## src/rtl/calendar_pkg.sv

```systemverilog
// Shared calendar types, month constants and leap/month-length helpers.
package calendar_pkg;

    typedef logic [5:0]  day_t;
    typedef logic [3:0]  month_t;
    typedef logic [11:0] year_t;

    localparam month_t JAN = 4'd1;
    localparam month_t FEB = 4'd2;
    localparam month_t MAR = 4'd3;
    localparam month_t APR = 4'd4;
    localparam month_t MAY = 4'd5;
    localparam month_t JUN = 4'd6;
    localparam month_t JUL = 4'd7;
    localparam month_t AUG = 4'd8;
    localparam month_t SEP = 4'd9;
    localparam month_t OCT = 4'd10;
    localparam month_t NOV = 4'd11;
    localparam month_t DEC = 4'd12;

    localparam year_t MAX_YEAR = 12'd4095;

    // Century checks compare against the 41 multiples of 100 that fit in
    // 12 bits; every fourth of them is also a multiple of 400.
    function automatic logic is_leap_year(input year_t y);
        logic mult100;
        logic mult400;
        mult100 = 1'b0;
        mult400 = 1'b0;
        for (int unsigned k = 0; k <= 40; k++) begin
            if (y == year_t'(k * 100)) begin
                mult100 = 1'b1;
                if ((k % 4) == 0) mult400 = 1'b1;
            end
        end
        return (y[1:0] == 2'b00) && (!mult100 || mult400);
    endfunction

    // Returns 0 for an illegal month so any day compared against it fails.
    function automatic logic [4:0] days_in_month(input month_t m, input logic leap);
        logic [4:0] d;
        case (m)
            JAN, MAR, MAY, JUL, AUG, OCT, DEC: d = 5'd31;
            APR, JUN, SEP, NOV:                d = 5'd30;
            FEB:                               d = leap ? 5'd29 : 5'd28;
            default:                           d = 5'd0;
        endcase
        return d;
    endfunction

endpackage

```

## src/rtl/days_in_month_lut.sv

```systemverilog
// Combinational month-length lookup.
module days_in_month_lut
    import calendar_pkg::*;
(
    input  month_t     month,
    input  logic       leap,
    output logic [4:0] days
);

    // Table lookup of the number of days in the given month.
    always_comb begin
        days = days_in_month(month, leap);
    end

endmodule

```

## src/rtl/calendar_date_counter.sv

```systemverilog
// Registered calendar date: one-day advance per tick, validated parallel load.
module calendar_date_counter
    import calendar_pkg::*;
#(
    parameter year_t RESET_YEAR = 12'd2000
) (
    input  logic        clk,
    input  logic        reset_n,
    input  logic        day_tick,
    input  logic        load,
    input  logic [5:0]  load_day,
    input  logic [3:0]  load_month,
    input  logic [11:0] load_year,
    output logic [5:0]  dayOfMonth,
    output logic [3:0]  month,
    output logic [11:0] year,
    output logic        is_leap,
    output logic        date_changed,
    output logic        load_err,
    output logic        year_wrap
);

    logic [4:0] cur_dim;
    logic [4:0] load_dim;
    logic       load_leap;
    logic       load_ok;
    day_t       day_n;
    month_t     month_n;
    year_t      year_n;
    logic       changed_n;
    logic       err_n;
    logic       wrap_n;

    days_in_month_lut u_cur_lut (
        .month (month),
        .leap  (is_leap),
        .days  (cur_dim)
    );

    days_in_month_lut u_load_lut (
        .month (load_month),
        .leap  (load_leap),
        .days  (load_dim)
    );

    // Validate the requested load against its own month/year.
    always_comb begin
        load_leap = is_leap_year(load_year);
        load_ok   = (load_month >= JAN) && (load_month <= DEC) &&
                    (load_day != 6'd0) && (load_day <= {1'b0, load_dim});
    end

    // Next date: load has priority over tick; a rejected load discards the tick.
    always_comb begin
        day_n     = dayOfMonth;
        month_n   = month;
        year_n    = year;
        changed_n = 1'b0;
        err_n     = 1'b0;
        wrap_n    = 1'b0;
        if (load) begin
            if (load_ok) begin
                day_n     = load_day;
                month_n   = load_month;
                year_n    = load_year;
                changed_n = 1'b1;
            end else begin
                err_n = 1'b1;
            end
        end else if (day_tick) begin
            changed_n = 1'b1;
            if (dayOfMonth < {1'b0, cur_dim}) begin
                day_n = dayOfMonth + 6'd1;
            end else begin
                day_n = 6'd1;
                if (month == DEC) begin
                    month_n = JAN;
                    year_n  = year + 12'd1;
                    wrap_n  = (year == MAX_YEAR);
                end else begin
                    month_n = month + 4'd1;
                end
            end
        end
    end

    // Date, leap flag (from next-state year) and pulse registers.
    always_ff @(posedge clk or negedge reset_n) begin
        if (!reset_n) begin
            dayOfMonth   <= 6'd1;
            month        <= JAN;
            year         <= RESET_YEAR;
            is_leap      <= is_leap_year(RESET_YEAR);
            date_changed <= 1'b0;
            load_err     <= 1'b0;
            year_wrap    <= 1'b0;
        end else begin
            dayOfMonth   <= day_n;
            month        <= month_n;
            year         <= year_n;
            is_leap      <= is_leap_year(year_n);
            date_changed <= changed_n;
            load_err     <= err_n;
            year_wrap    <= wrap_n;
        end
    end

endmodule

```

## config.mk

```make
export PLATFORM = asap7
export DESIGN_NAME = calendar_date_counter
export DESIGN_NICKNAME = d
export VERILOG_FILES = /design/src/rtl/calendar_pkg.sv /design/src/rtl/days_in_month_lut.sv /design/src/rtl/calendar_date_counter.sv
export SDC_FILE = /design/constraint.sdc
export NUM_CORES = 1
export LEC_CHECK = 0
export BUFFER_PORTS_ARGS = -buffer_cell BUFx2_ASAP7_75t_R
export CAP_MARGIN = 5
export CORE_MARGIN = 2.5
export CORE_UTILIZATION = 47
export CORNER = TC
export DETAILED_ROUTE_END_ITERATION = 8
export PLACE_DENSITY_LB_ADDON = 0.05
export SYNTH_ARGS = -nofsm -noshare
export SYNTH_HDL_FRONTEND = slang
export SYNTH_SLANG_ARGS = --single-unit
```

## constraint.sdc

```tcl
# times in ps, capacitances in fF
create_clock -name clk -period 755 [get_ports clk]
set_input_delay 151 -clock clk [delete_from_list [all_inputs] [get_ports clk]]
set_output_delay 151 -clock clk [all_outputs]
set_load 1 [all_outputs]
```

---- After elaboration in Yosys (flattened, before gate mapping) ----
Cells that the tools add are included.
operators by class
  mux-type cells .......................... 129
  $lt $le $gt $ge ......................... 4
  reductions and logical operators ........ 21
  $add $sub $neg .......................... 3
  equality and inequality tests ........... 107
operator list
  cell                     number
  $eq A12 B12 Y1 const B   41
  $eq A12 B11 Y1 const B   20
  $eq A12 B10 Y1 const B   10
  $mux W1                  113
  $eq A12 B9 Y1 const B    6
  $mux W12                 5
  $eq A4 B4 Y1 const B     10
  $eq A4 B3 Y1 const B     8
  $pmux W5 S3              2
  $eq A12 B7 Y1 const B    2
  $eq A12 B8 Y1 const B    2
  $logic_not A12 Y1        2
  $mux W6                  4
  $mux W4                  5
  $eq A4 B2 Y1 const B     4
  $reduce_or A7 Y1         2
  $add A12 B1 Y12 const B  1
  $eq A4 B1 Y1 const B     2
  $reduce_or A4 Y1         2
  $add A6 B1 Y6 const B    1
  $le A6 B5 Y1             1
  $lt A6 B5 Y1             1
  $reduce_bool A6 Y1       1
  $logic_and A1 B1 Y1      5
  other kinds (11)         14
storage, ports and cells
  word-level logic and storage cells ...... 271
  input bits .............................. 26
  register bits after elaboration ......... 26

---- Longest topological paths before layout ----
Gate-level depths: netlist (run 1).
  depth after elaboration ................. 96
  depth in mapped cells ................... 16

---- By module ----
A second synthesis (run 1) with hierarchy kept.
unflattened totals
  cell total of the unflattened synthesis .. 452
  area, all modules ....................... 50.943 um2
by module, submodules not included
  module                 cells an instance  sequential area each (um2)  area each (um2)  times used
  calendar_date_counter  430                9.856                       48.814           1
  days_in_month_lut      11                 0.000                       1.064            2

---- Worst setup path before layout (run 1) ----
Ideal clock, no wire load.
  kind .................................... input port to flip-flop
  from .................................... input port load_year[5]
  to ...................................... register is_leap
  setup slack ............................. 119.1 ps
  path buffers ............................ 2
  stages on the path ...................... 16
  arrival ................................. 611.7 ps
  path through ............................ BUFx6f AND2x4 AND3x1 AO32x1 AO32x1 OR5x1 OR3x2 AO21x1 OA211x2 BUFx3 AND2x2 AO33x2 INVx1 OR5x1 OA211x2 AND5x1
between the ends
  cells in the longest elaborated chain, start to end .. 96
  elaborated cells between the ends (all ways) .. 197
RTL lines
  what                     line                          source
  start: declaration       calendar_date_counter.sv:13   input logic [11:0] load_year,
  $logic_not A12 Y1        calendar_pkg.sv:31            if (y == year_t'(k * 100)) begin
  $mux W1 (41 in series)   calendar_pkg.sv:31
  $logic_not A1 Y1         calendar_pkg.sv:36            return (y[1:0] == 2'b00) && (!mult100 || mult400);
  $logic_or A1 B1 Y1       calendar_pkg.sv:36
  $logic_and A1 B1 Y1      calendar_pkg.sv:36
  $mux W1                  calendar_pkg.sv:45            FEB: d = leap ? 5'd29 : 5'd28;
  $pmux W5 S3              calendar_pkg.sv:42            case (m)
  $le A6 B5 Y1             calendar_date_counter.sv:50   (load_day != 6'd0) && (load_day <= {1'b0, load_dim});
  $logic_and A1 B1 Y1      calendar_date_counter.sv:50
  $mux W12 (*)             calendar_date_counter.sv:62   if (load_ok) begin
  $mux W12 (*)             calendar_date_counter.sv:61   if (load) begin
  $logic_not A12 Y1        calendar_pkg.sv:31
  $mux W1 (41 in series)   calendar_pkg.sv:31
  $logic_not A1 Y1         calendar_pkg.sv:36
  $logic_or A1 B1 Y1       calendar_pkg.sv:36
  $logic_and A1 B1 Y1 (*)  calendar_pkg.sv:36
  end signal: assignment   calendar_date_counter.sv:93   is_leap <= is_leap_year(RESET_YEAR);
  end signal: assignment   calendar_date_counter.sv:101  is_leap <= is_leap_year(year_n);
  end: declaration         calendar_date_counter.sv:17   output logic is_leap,
Mark *: on every way between the ends. The rest lies on a longest branch, timed or not.
A chain may end at the register's enable or synchronous reset.

---- Worst setup path in the final report (run 1) ----
  from .................................... input port load_year[1]
  to ...................................... register is_leap
Same word-level chain as after synthesis.

==> results of run 1 <==
## sequential cells by signal, summed over array words and instances (netlist names)
name	flops
is_leap	1
date_changed	1
month	4
load_err	1
year_wrap	1
year	12
dayOfMonth	6
## stage by stage
stage          area [sq um]  util [%]  hold slack, ps  worst slack [ps]
2_1_floorplan          51.1         -            68.9               119
3_3_place_gp           55.5      54.1            72.0              69.0
3_5_place_dp           55.5      54.1            72.6              71.5
4_1_cts                55.8      54.4            68.7               134
5_1_grt                55.8      54.4            71.5               118
6_report               55.8      54.4            66.7               125
## layout make-up
cell class	count	area, sq um
Clock buffer	3	0.219
Timing Repair Buffer	52	3.81
Multi-Input combinational cell	330	35.5
Tap cell	74	2.16
Inverter	66	3.03
Tie cell	26	1.14
Clock inverter	1	0.0729
Sequential cell	26	9.86
Fill cell	587	46.7
## critical path, cell delays in order
cell and delay (ps):
BUFx2 24, NOR2x2 18, AND3x1 39, AO32x1 41, AO32x1 31, OR5x1 50, OR3x2 48, NAND2x1 32
OA211x2 43, AND4x1 52, AO33x2 35, INVx1 8, OR5x1 45, OA211x2 36, AND5x1 26
## cell families after synthesis
family,share of synthesized area (%)
buf+inv,9.32
flops,19.7
other cells,0.0874
simple gates,35.8
xor+xnor,2.88
compound gates,32.2
## cell usage after synthesis, drive strengths merged, types with 8 or more instances
library cell / instances / area (sq um)
DFFASRHQN: 26 / 9.86
AO21: 25 / 2.19
OA21: 18 / 1.84
OR3: 22 / 1.94
XNOR2: 8 / 1.28
AOI21: 14 / 1.63
OR4: 9 / 0.919
AO32: 21 / 2.45
AND3: 42 / 3.67
AND4: 16 / 1.65
AND2: 36 / 3.32
OA211: 26 / 3.03
NAND2: 13 / 1.14
INV: 66 / 3.03
BUF: 19 / 1.63
NOR2: 18 / 1.81
## worst min-delay path by stage
stage	endpoint	slack [ps]	start
floorplan	dayOfMonth[0]	69	dayOfMonth[0]
global placement	dayOfMonth[5]	72	dayOfMonth[5]
detailed placement	dayOfMonth[5]	73	dayOfMonth[5]
CTS	year_wrap	69	year[11]
global route	dayOfMonth[5]	71	dayOfMonth[5]
finish	year_wrap	67	year[11]
## where the power goes
group / leakage (nW) / switching [W] / internal (W) / total, W
registers: 4.58 / 0.0000182 / 0.0000485 / 0.0000668
logic: 36.2 / 0.0000636 / 0.0000525 / 0.000116
clock network: 0.281 / 0.0000139 / 0.00000473 / 0.0000186
## layer usage
metal,part of all wire (%),global-route usage (%)
M7,0,0
M6,0,0
M2,36,15.7
M3,48,13.6
M5,4.6,1.68
M4,11,1.70
==> results, run 1 <==
- The run finished with clean final reports.
- The total congestion overflow after global routing is 0.
- The arrival time at the worst endpoint is 683 ps.
- The floorplan step defined a core boundary enclosing 102 sq um.
- The kind of critical path is primary input to flip-flop.
- The destination of the critical timing path is is_leap.
- The timing-limited maximum frequency is 1.59 GHz.
- The final critical-path share of the clock period is 83.5%.
- IR analysis of the VDD net gives a maximum drop of 3.29 mV.
- The buffer cell driving the clock tree root is BUFx2.
- The final-report max-slew violation count is 0.
- The setup TNS is 0 ps.
- The worst register-to-register path has a depth of 15.
- The library cells used most frequently in the layout, excluding fill and tap cells, are INVx1 (57), BUFx2 (54), AND3x1 (42).
- The via density per instance is 8.21.
- The total instance count after detailed placement is 574.
- The routed design has 1370 microns of wire.
- The routed design could run at a clock period as short as 630 ps.
- Along the worst path, the maximum fanout reaches 9.
- The tree built by TritonCTS fans out to 26 sinks.
- The kind of end point of the critical path is a flip-flop.
- In this run the number of H-tree levels came out at 1.
- The count of input and output buffers is 51.
- Leaving out fill and tap cells, the most frequent cell in the layout is INVx1.
- The largest buffer count on any clock path is 2.
- The average cell area after synthesis is 0.113 sq um.
- The path class of the tightest hold or removal check is flip-flop to flip-flop.
- The clock tree from TritonCTS is built.
- The repair_antennas step left the layout with diodes totalling 0.
- For this run, the detailed router's first-pass iteration total came to 4.
- For the pin with the worst max-slew slack, the measured transition is 143 ps.
- The share of synthesized registers carrying an async set or reset is 100%.
- Summed over all cells, the static leakage comes to 41.1 nW.
- The final number of hold-violating endpoints was 0.
- In this run, synthesis produced a sequential element count of 26.
- Dividing the detail-routed wire length by the instance count gives 2.37 microns.
- The first global-routing pass estimated 2090 microns of wire.
- The clock transition at the registers of the reported paths is 53 ps.
- Power comes to 0.000201 W.
- The maximum clock skew at final layout is 8.48 ps.
- The die covers 235 sq um.
- The synthesized instance count is 442.
- The maximum number of pins on one net before global-route repair is 29.
- In this run the power density over the cells is 3610 nW/um^2.
- The worst hold path passes through 2 cells.
- The initial cell density of the core is 48.8%.
- Buffers inserted during clock tree synthesis total 3.
- In this run the vertical extent of the chip is 15.3 microns.
- After detailed routing, the M4 layer carries 150 microns of wire.
- The count of pins on the block boundary is 52.
- The post-DP HPWL is 1090 microns.
- The sequential fraction of the synthesis area is 19.7%.
- The total of endpoints with negative setup slack in the final report is 0.
- The reg2reg setup slack is 181 ps.
- The routed length on M2 is 492 microns.
- In this run the worst setup path begins at load_year[1].
- The reg-to-reg startpoint is month[0].
- The worst register-to-register path ends at is_leap.
- In this run, post-CTS hold repair placed 0 buffers.
- Compared with the post-synthesis result, the final layout area differs by 11.4%.
- In the final layout, the share of cells above drive strength 1 is 34.7%.
- The number of placement rows is 37.
- The via count of the first global-routing pass is 4046.
- In the detailed route, the total length drawn on M3 is 664 microns.
- The overall global routing resource usage is 6.77%.
- Once the clock tree was built, the resizer swapped 0 gates to a different size.
- In this run, the number of DRC markers left after iteration 0 of detailed routing was 155.
- The routability congestion estimate is 0.564.
- The die width is 15.3 microns.
- STA puts the critical path data required time at 807 ps.
- Setup repair after global routing left no endpoint under its margin.
- After detailed routing, the number of remaining DRC violations is 0.
- For this run, the post-layout net count is 531.
- The synthesized netlist contains 42 unique library cells.
- In this run the cell area of the synthesized design comes to 50.1 sq um.
- The clock latency reported for the late side of the worst-skew pair is 56 ps.
- The final instance count without filler cells is 578.
- STA classifies the critical path startpoint as a primary input.
- The number of maximum-capacitance violations is 0.
- The dominant register cell in the synthesized netlist is DFFASRHQNx1.
- The worst slew slack as a fraction of its limit is 55.5%.
- The antenna violation net count after detailed routing is 0.
- Buffers added to address setup during post-CTS repair amount to 0.
- The total via count in the routed design is 4745.
- For this run, the number of Yosys warnings is 1.
(Power assumes the default switching activity.)
==> inputs of run 2 (changes only) <==
--- a/config.mk
+++ b/config.mk
@@ -5,6 +5,7 @@
 export SDC_FILE = /design/constraint.sdc
 export NUM_CORES = 1
 export LEC_CHECK = 0
+export ABC_AREA = 1
 export BUFFER_PORTS_ARGS = -buffer_cell BUFx2_ASAP7_75t_R
 export CAP_MARGIN = 5
 export CORE_MARGIN = 2.5
==> constraint.sdc (replaced) <==
# times in ps, capacitances in fF
create_clock -name clk -period 660 [get_ports clk]
set_input_delay 132 -clock clk [delete_from_list [all_inputs] [get_ports clk]]
set_output_delay 132 -clock clk [all_outputs]
set_load 1 [all_outputs]
==> results, run 2 <==
- Run status: finished, final reports clean (unchanged).
- The area of the mapped netlist is 73.0 sq um (was 50.1 sq um).
- The multi-input combinational cell area is 55.6 sq um (was 35.5 sq um).
- The final critical-path share of the clock period is 91.0%.
- The share of synthesized registers carrying an async set or reset is 100% (unchanged).
- The worst hold slack is 74.4 ps (was 66.7 ps).
- Ranking of synthesized cells by instance count: NOR2x1 (152), NAND2x1 (131), INVx1 (95) (was INVx1 (57), AND3x1 (42), AND2x2 (33)).
- The buffer cell driving the clock tree root is BUFx4 (was BUFx2).
- The detailed-routed wire length on M3 is 868 microns (was 664 microns).
- The die area is 305 sq um (was 235 sq um).
- The maximum single-stage delay on the critical path came to 44 ps (was 52 ps).
- The overall power of the completed layout is 0.000263 W (was 0.000201 W).
- The total stage count of the critical path is 24 (was 15).
- The wire length of the first global-routing pass was 2770 microns (was 2090 microns).
- The reg2reg setup slack is 67 ps (was 181 ps).
- The total of flip-flops plus latches after synthesis is 26 (unchanged).
- The static leakage power came to 55.6 nW (was 41.1 nW).
- The areal power density over the cells is 3310 nW/um^2 (was 3610 nW/um^2).
- The routed length per placed instance is 2.05 microns (was 2.37 microns).
- Most frequent cells in the layout: NOR2x1 (152), NAND2x1 (131), INVx1 (95) (was INVx1 (57), BUFx2 (54), AND3x1 (42)).
- The average cell area after synthesis is 0.103 sq um (was 0.113 sq um).
- The floorplan die height is 17.5 microns (was 15.3 microns).
- The maximum clock skew at final layout was 4.20 ps (was 8.48 ps).
- The cell count of the worst reg-to-reg path is 21 (was 15).
- Sequence of cells on the critical path: BUFx2 -> INVx3 -> NAND2x2 -> NOR2x2 -> NAND3x1 -> INVx1 -> NOR3x1 -> NAND2x1 -> NOR3x1 -> OAI21x1 -> AOI21x1 -> OAI21x1 -> BUFx6f -> NAND2x1 -> AOI21x1 -> NAND2x2 -> NOR2x1 -> NAND2x1 -> AOI21x1 -> NOR2x1 -> NAND2x1 -> NOR2x1 -> NAND3x1 -> AOI21x1 (was BUFx2 -> NOR2x2 -> AND3x1 -> AO32x1 -> AO32x1 -> OR5x1 -> OR3x2 -> NAND2x1 -> OA211x2 -> AND4x1 -> AO33x2 -> INVx1 -> OR5x1 -> OA211x2 -> AND5x1).
- The routability congestion estimate came to 0.599 (was 0.564).
- The kind of critical path is primary input to flip-flop (unchanged).
- The overall global routing resource usage is 6.95% (was 6.77%).
- Timing would allow up to 1.66 GHz.
- The highest ir drop seen on vdd is 0.922 mV (was 3.29 mV).
- The worst path in the final design needs a cycle of 601 ps, including I/O delays and setup.
- The critical register-to-register path endpoint is is_leap (unchanged).
- The arrival time at the worst endpoint is 641 ps (was 683 ps).
- The reg-to-reg startpoint is month[0] (unchanged).
- The final number of hold-violating endpoints is 0 (unchanged).
- The total of endpoints with negative setup slack in the final report is 0 (unchanged).
- The maximum number of pins on one net before global-route repair is 32 (was 29).
- The antenna violation net count after detailed routing came to 0 (unchanged).
- Setup repair after global routing missed its margin: no (unchanged).
- The first-pass iteration count of the detailed router is 4 (unchanged).
- The fraction of layout instances using a drive strength above 1 is 19.5% (was 34.7%).
- The number of maximum-capacitance violations came to 0 (unchanged).
- The count of input and output buffers is 51 (unchanged).
- The area added between synthesis and finish was 8.78% (was 11.4%).
- The via density per instance is 6.70 (was 8.21).
- The count of pins on the block boundary is 52 (unchanged).
- The largest buffer count on any clock path is 2 (unchanged).
- The count of unique library cells instantiated by Yosys was 35 (was 42).
- The total via count in the routed design is 5815 (was 4745).
- The filler cell count was 879 (was 587).
- The total congestion overflow after global routing is 0 (unchanged).
- The H-tree depth is 1 (unchanged).
- The sequential cell area was 9.86 sq um (unchanged).
- The via count of the first global-routing pass is 5368 (was 4046).
- The synthesized instance count is 711 (was 442).
- Largest registers: year x12, dayOfMonth x6, month x4 (unchanged).
- The data required time at the worst endpoint came to 700 ps (was 807 ps).
- The buffers plus inverters on the worst setup path is 4 (was 2).
- The cell class contributing the biggest share of worst-path delay was simple AND/OR/NAND/NOR gates (unchanged).
- The total DRC errors in the routed layout was 0 (unchanged).
- The launch point of the worst path is load_year[0] (was load_year[1]).
- The clock tree from TritonCTS is built (unchanged).
- The hold buffer count at cts is 0 (unchanged).
- The buffers inserted during post-CTS setup optimization is 0 (unchanged).
- The most used standard cell by instance count after synthesis is NOR2x1 (was INVx1).
- The register with the highest flop count is year (unchanged).
- The post-cts gate resize count is 0 (unchanged).
- The initial cell density of the core is 48.4% (was 48.8%).
- The worst slew slack as a fraction of its limit came to 42.7% (was 55.5%).
- The die width came to 17.5 microns (was 15.3 microns).
- The number of antenna repair diodes is 0 (unchanged).
- The final wirelength is 1780 microns (was 1370 microns).
- The final-report max-slew violation count is 0 (unchanged).
- The critical-path maximum fanout is 16 (was 9).
- The DRC marker count from the first detailed-route iteration was 80 (was 155).
- The clock transition at the registers of the reported paths was 28 ps (was 53 ps).
- The dominant register cell in the synthesized netlist was DFFASRHQNx1 (unchanged).
- The kind of end point of the critical path is a flip-flop (unchanged).
- The slew of the pin with the lowest slew margin is 183 ps (was 143 ps).
- The sequential fraction of the synthesis area was 13.5% (was 19.7%).
- The post-DP HPWL is 1530 microns (was 1090 microns).
- The routed length on M2 was 706 microns (was 492 microns).
- The setup TNS is 0 ps (unchanged).
- The highest-delay cell along the critical path is NOR2x1 (was AND4x1).
- The area share of the leading cell type in the synthesized netlist came to 18.2% (was 19.7%).
- The final net count is 805 (was 531).
- The flip-flop count of the largest register after layout is 12 (unchanged).
- The cell type with the highest aggregate area in the netlist is NOR2x1 (was DFFASRHQNx1).
- The sort of element at the start of the critical path is a primary input (unchanged).
- The destination of the critical timing path is is_leap (unchanged).
- The TritonCTS buffer count is 3 (unchanged).
- The number of clock sinks is 26 (unchanged).
- The total length of routed M4 wires is 165 microns (was 150 microns).
- The number of warnings issued by yosys is 1 (unchanged).
- The path type of the worst min-delay path was flip-flop to flip-flop (unchanged).
- The number of placement rows is 45 (was 37).
- The core area is 151 sq um (was 102 sq um).
- Ranking of synthesized cells by area: NOR2x1 (18%), NAND2x1 (16%), DFFASRHQNx1 (13%), AOI21x1 (8.9%), OAI21x1 (8.1%) (was DFFASRHQNx1 (20%), AND3x1 (7.3%), OA211x2 (6.1%), AND2x2 (5.8%), INVx1 (5.0%)).
- The clock latency reported for the late side of the worst-skew pair was 57 ps (was 56 ps).
- The leading cell type in the layout, fill and taps excluded is NOR2x1 (was INVx1).
==> run 2: worst register-to-register path, delay by kind of cell, from the launching register on <==
| family | cells | stage delay (ps) |
|---|---|---|
| AO/OA/AOI/OAI | 6 | 116 |
| flip-flops | 1 | 89 |
| buffers and inverters | 4 | 59 |
| AND/OR/NAND/NOR | 11 | 313 |
==> run 2: metal layers <==
layer	part of all wire, %	GRT usage (%)	up-vias
M1	-	-	2337
M2	40	16.0	3138
M3	49	14.4	306
M4	9.3	1.58	34
M5	2.0	1.27	0
M6	0	0	0
M7	0	0	-
==> run 2: where the power goes <==
| part | switching, W | internal (W) |
|---|---|---|
| clock network | 0.0000160 | 0.00000898 |
| logic | 0.000109 | 0.0000615 |
| registers | 0.0000147 | 0.0000527 |
| total | 0.000140 | 0.000123 |
==> run 2: how the worst min path moves through the flow <==
stage | depth (start not counted) | slack [ps] | to | from
final | 1 | 74 | dayOfMonth[0] | dayOfMonth[0]
after CTS | 1 | 74 | dayOfMonth[0] | dayOfMonth[0]
after detailed placement | 1 | 75 | dayOfMonth[0] | dayOfMonth[0]
after floorplan | 1 | 70 | dayOfMonth[0] | dayOfMonth[0]
after global placement | 1 | 74 | dayOfMonth[0] | dayOfMonth[0]
after global routing | 1 | 76 | dayOfMonth[0] | dayOfMonth[0]
==> run 2: cell families (layout without fill, tap and decap cells) <==
| logic type | count (synthesis) | count (layout) | synth area share [%] |
|---|---|---|---|
| AOI/OAI and AO/OA | 152 | 152 | 23.6 |
| xor gates and xnor gates | 4 | 4 | 0.878 |
| buffers and inverters | 133 | 175 | 10.4 |
| DFF | 26 | 26 | 13.5 |
| other | 1 | 26 | 0.0599 |
| and+or+nand+nor | 395 | 395 | 51.6 |
==> run 2: layout make-up <==
cell class	count	share of cell area, %
tap	90	3.30
sequential	26	12.4
inverter	111	6.55
clock inverter	1	0.0918
clock buffer	3	0.385
tie	26	1.43
multi-input combinational	551	69.9
timing repair buffer	60	5.89
==> run 2: stage by stage <==
step                worst slack [ps]  util (%)  std cells  area, sq um
floorplan                       52.1         -        736         74.1
global placement               -1.02      52.4        864         79.1
detailed placement             -3.74      52.4        864         79.1
CTS                             62.6      52.6        868         79.4
global route                    38.1      52.6        868         79.4
finish                          59.3      52.6        868         79.4
==> inputs of run 3 (changes only) <==
--- a/config.mk
+++ b/config.mk
@@ -5,10 +5,8 @@
 export SDC_FILE = /design/constraint.sdc
 export NUM_CORES = 1
 export LEC_CHECK = 0
-export ABC_AREA = 1
 export BUFFER_PORTS_ARGS = -buffer_cell BUFx2_ASAP7_75t_R
 export CAP_MARGIN = 5
-export CORE_MARGIN = 2.5
 export CORE_UTILIZATION = 47
 export CORNER = TC
 export DETAILED_ROUTE_END_ITERATION = 8
==> results, run 3 (synthesis results as in run 1) <==
- The sort of element at the start of the critical path is a primary input (unchanged).
- The final-report max-slew violation count is 0 (unchanged).
- The areal power density over the cells was 4080 nW/um^2 (was 3310 nW/um^2).
- The number of maximum-capacitance violations is 0 (unchanged).
- The path type of the worst min-delay path is flip-flop to flip-flop (unchanged).
- The cell count of the worst reg-to-reg path came to 12 (was 21).
- Setup repair after global routing missed its margin: no (unchanged).
- The buffer cell driving the clock tree root is BUFx2 (was BUFx4).
- The timing-limited maximum frequency is 1.65 GHz (was 1.66 GHz).
- The maximum clock skew at final layout is 9.48 ps (was 4.20 ps).
- The kind of end point of the critical path is a flip-flop (unchanged).
- The count of input and output buffers was 51 (unchanged).
- The total DRC errors in the routed layout is 0 (unchanged).
- The arrival time at the worst endpoint was 658 ps (was 641 ps).
- The overall global routing resource usage is 10.4% (was 6.95%).
- The kind of critical path is primary input to flip-flop (unchanged).
- The floorplan die height is 12.3 microns (was 17.5 microns).
- The flip-flop count of the largest register after layout is 12 (unchanged).
- The antenna violation net count after detailed routing is 0 (unchanged).
- The final worst setup slack is 52.5 ps (was 59.3 ps).
- The first-pass iteration count of the detailed router is 4 (unchanged).
- The TritonCTS buffer count is 3 (unchanged).
- The final net count was 553 (was 805).
- The slew of the pin with the lowest slew margin is 146 ps (was 183 ps).
- The H-tree depth is 1 (unchanged).
- The core area is 102 sq um (was 151 sq um).
- The setup TNS is 0 ps (unchanged).
- The clock latency reported for the late side of the worst-skew pair came to 56 ps (was 57 ps).
- The post-place setup slack came to 1.34 ps (was -3.74 ps).
- The leading cell type in the layout, fill and taps excluded is INVx1 (was NOR2x1).
- The highest ir drop seen on vdd was 2.57 mV (was 0.922 mV).
- Largest registers: year x12, dayOfMonth x6, month x4 (unchanged).
- The sequential cell area is 9.86 sq um (unchanged).
- Most frequent cells in the layout: INVx1 (57), BUFx2 (54), AND3x1 (42) (was NOR2x1 (152), NAND2x1 (131), INVx1 (95)).
- Run status: finished, final reports clean (unchanged).
- The final wirelength is 1310 microns (was 1780 microns).
- The die area is 152 sq um (was 305 sq um).
- The critical-path maximum fanout came to 8 (was 16).
- The post-DP HPWL is 1040 microns (was 1530 microns).
- The number of placement rows is 37 (was 45).
- The total of endpoints with negative setup slack in the final report was 0 (unchanged).
- The wire length of the first global-routing pass is 2070 microns (was 2770 microns).
- The total via count in the routed design came to 4715 (was 5815).
- The multi-input combinational cell area came to 35.5 sq um (was 55.6 sq um).
- The buffers inserted during post-CTS setup optimization is 0 (unchanged).
- The number of clock sinks was 26 (unchanged).
- The count of pins on the block boundary is 52 (unchanged).
- The area added between synthesis and finish came to 15.5% (was 8.78%).
- The initial cell density of the core is 48.8% (was 48.4%).
- The reg-to-reg startpoint is month[0] (unchanged).
- The clock tree from TritonCTS is built (unchanged).
- The final number of hold-violating endpoints is 0 (unchanged).
- The routed length per placed instance is 2.18 microns (was 2.05 microns).
- The filler cell count is 591 (was 879).
- The critical register-to-register path endpoint was is_leap (unchanged).
- The post-cts gate resize count came to 0 (unchanged).
- The fraction of layout instances using a drive strength above 1 was 37.5% (was 19.5%).
- The launch point of the worst path is load_year[0] (unchanged).
- The hold buffer count at cts is 0 (unchanged).
- The register with the highest flop count is year (unchanged).
- The data required time at the worst endpoint came to 711 ps (was 700 ps).
- The DRC marker count from the first detailed-route iteration came to 125 (was 80).
- The routability congestion estimate is 0.571 (was 0.599).
- The reg2reg setup slack is 94 ps (was 67 ps).
- The number of antenna repair diodes is 0 (unchanged).
- The via count of the first global-routing pass is 4311 (was 5368).
- The final critical-path share of the clock period is 92.1% (was 91.0%).
- The static leakage power was 43.7 nW (was 55.6 nW).
- The maximum number of pins on one net before global-route repair was 27 (was 32).
- The largest buffer count on any clock path is 2 (unchanged).
- The destination of the critical timing path is is_leap (unchanged).
- The clock period minus final worst setup slack is 608 ps (was 601 ps).
- The total congestion overflow after global routing is 0 (unchanged).
- The die width is 12.3 microns (was 17.5 microns).
- The via density per instance was 7.86 (was 6.70).
- The clock transition at the registers of the reported paths is 54 ps (was 28 ps).
- The worst slew slack as a fraction of its limit was 54.5% (was 42.7%).
## run 3: worst min path at each step
stage,depth (start not counted),to,slack (ps),startpoint
global route,2,dayOfMonth[5],75,dayOfMonth[5]
floorplan,1,dayOfMonth[0],69,dayOfMonth[0]
finish,2,dayOfMonth[5],70,dayOfMonth[5]
detailed placement,2,dayOfMonth[5],72,dayOfMonth[5]
CTS,2,dayOfMonth[5],70,dayOfMonth[5]
global placement,2,dayOfMonth[5],72,dayOfMonth[5]
## run 3: layout make-up
| class | instances | area share, % |
|---|---|---|
| inverter | 66 | 5.25 |
| tap | 74 | 3.73 |
| multi-input combinational | 330 | 61.4 |
| sequential | 26 | 17.0 |
| tie | 26 | 1.97 |
| timing repair buffer | 74 | 10.1 |
| clock buffer | 3 | 0.378 |
| clock inverter | 1 | 0.126 |
## run 3: layer usage
layer | global-route usage, % | vias to the layer above | wire length [microns]
M1 | - | 1779 | -
M2 | 23.7 | 2510 | 468
M3 | 22.5 | 362 | 666
M4 | 1.88 | 64 | 129
M5 | 2.00 | 0 | 44
M6 | 0 | 0 | 0
M7 | 0 | - | 0
## run 3: where the power goes
group	switching (W)	internal, W	leakage (nW)
Combinational	0.0000735	0.0000650	38.9
Sequential	0.0000207	0.0000555	4.58
Clock	0.0000158	0.00000541	0.281
## run 3: per-stage QoR
| step | power [W] | std cells | util (%) | cell area, sq um | hold WS (ps) |
|---|---|---|---|---|---|
| after detailed placement | 0.000216 | 596 | 56.1 | 57.5 | 72.3 |
| after global placement | 0.000215 | 596 | 56.1 | 57.5 | 72.5 |
| after CTS | 0.000236 | 600 | 56.4 | 57.8 | 70.0 |
| after floorplan | 0.000183 | 467 | - | 51.1 | 68.9 |
| after global routing | 0.000246 | 600 | 56.4 | 57.8 | 74.6 |
| final | 0.000236 | 600 | 56.4 | 57.8 | 69.7 |
## run 3: worst max-delay path, cell delays in order
cell     delay, ps
BUFx2           22
NOR2x2          19
AND3x1          37
AO32x1          40
AO32x1          31
OR5x1           55
OR3x2           47
NAND2x1         29
OA211x2         40
AND4x1          52
AO33x2          36
INVx1            8
OR5x1           44
OA211x2         36
AND5x1          25
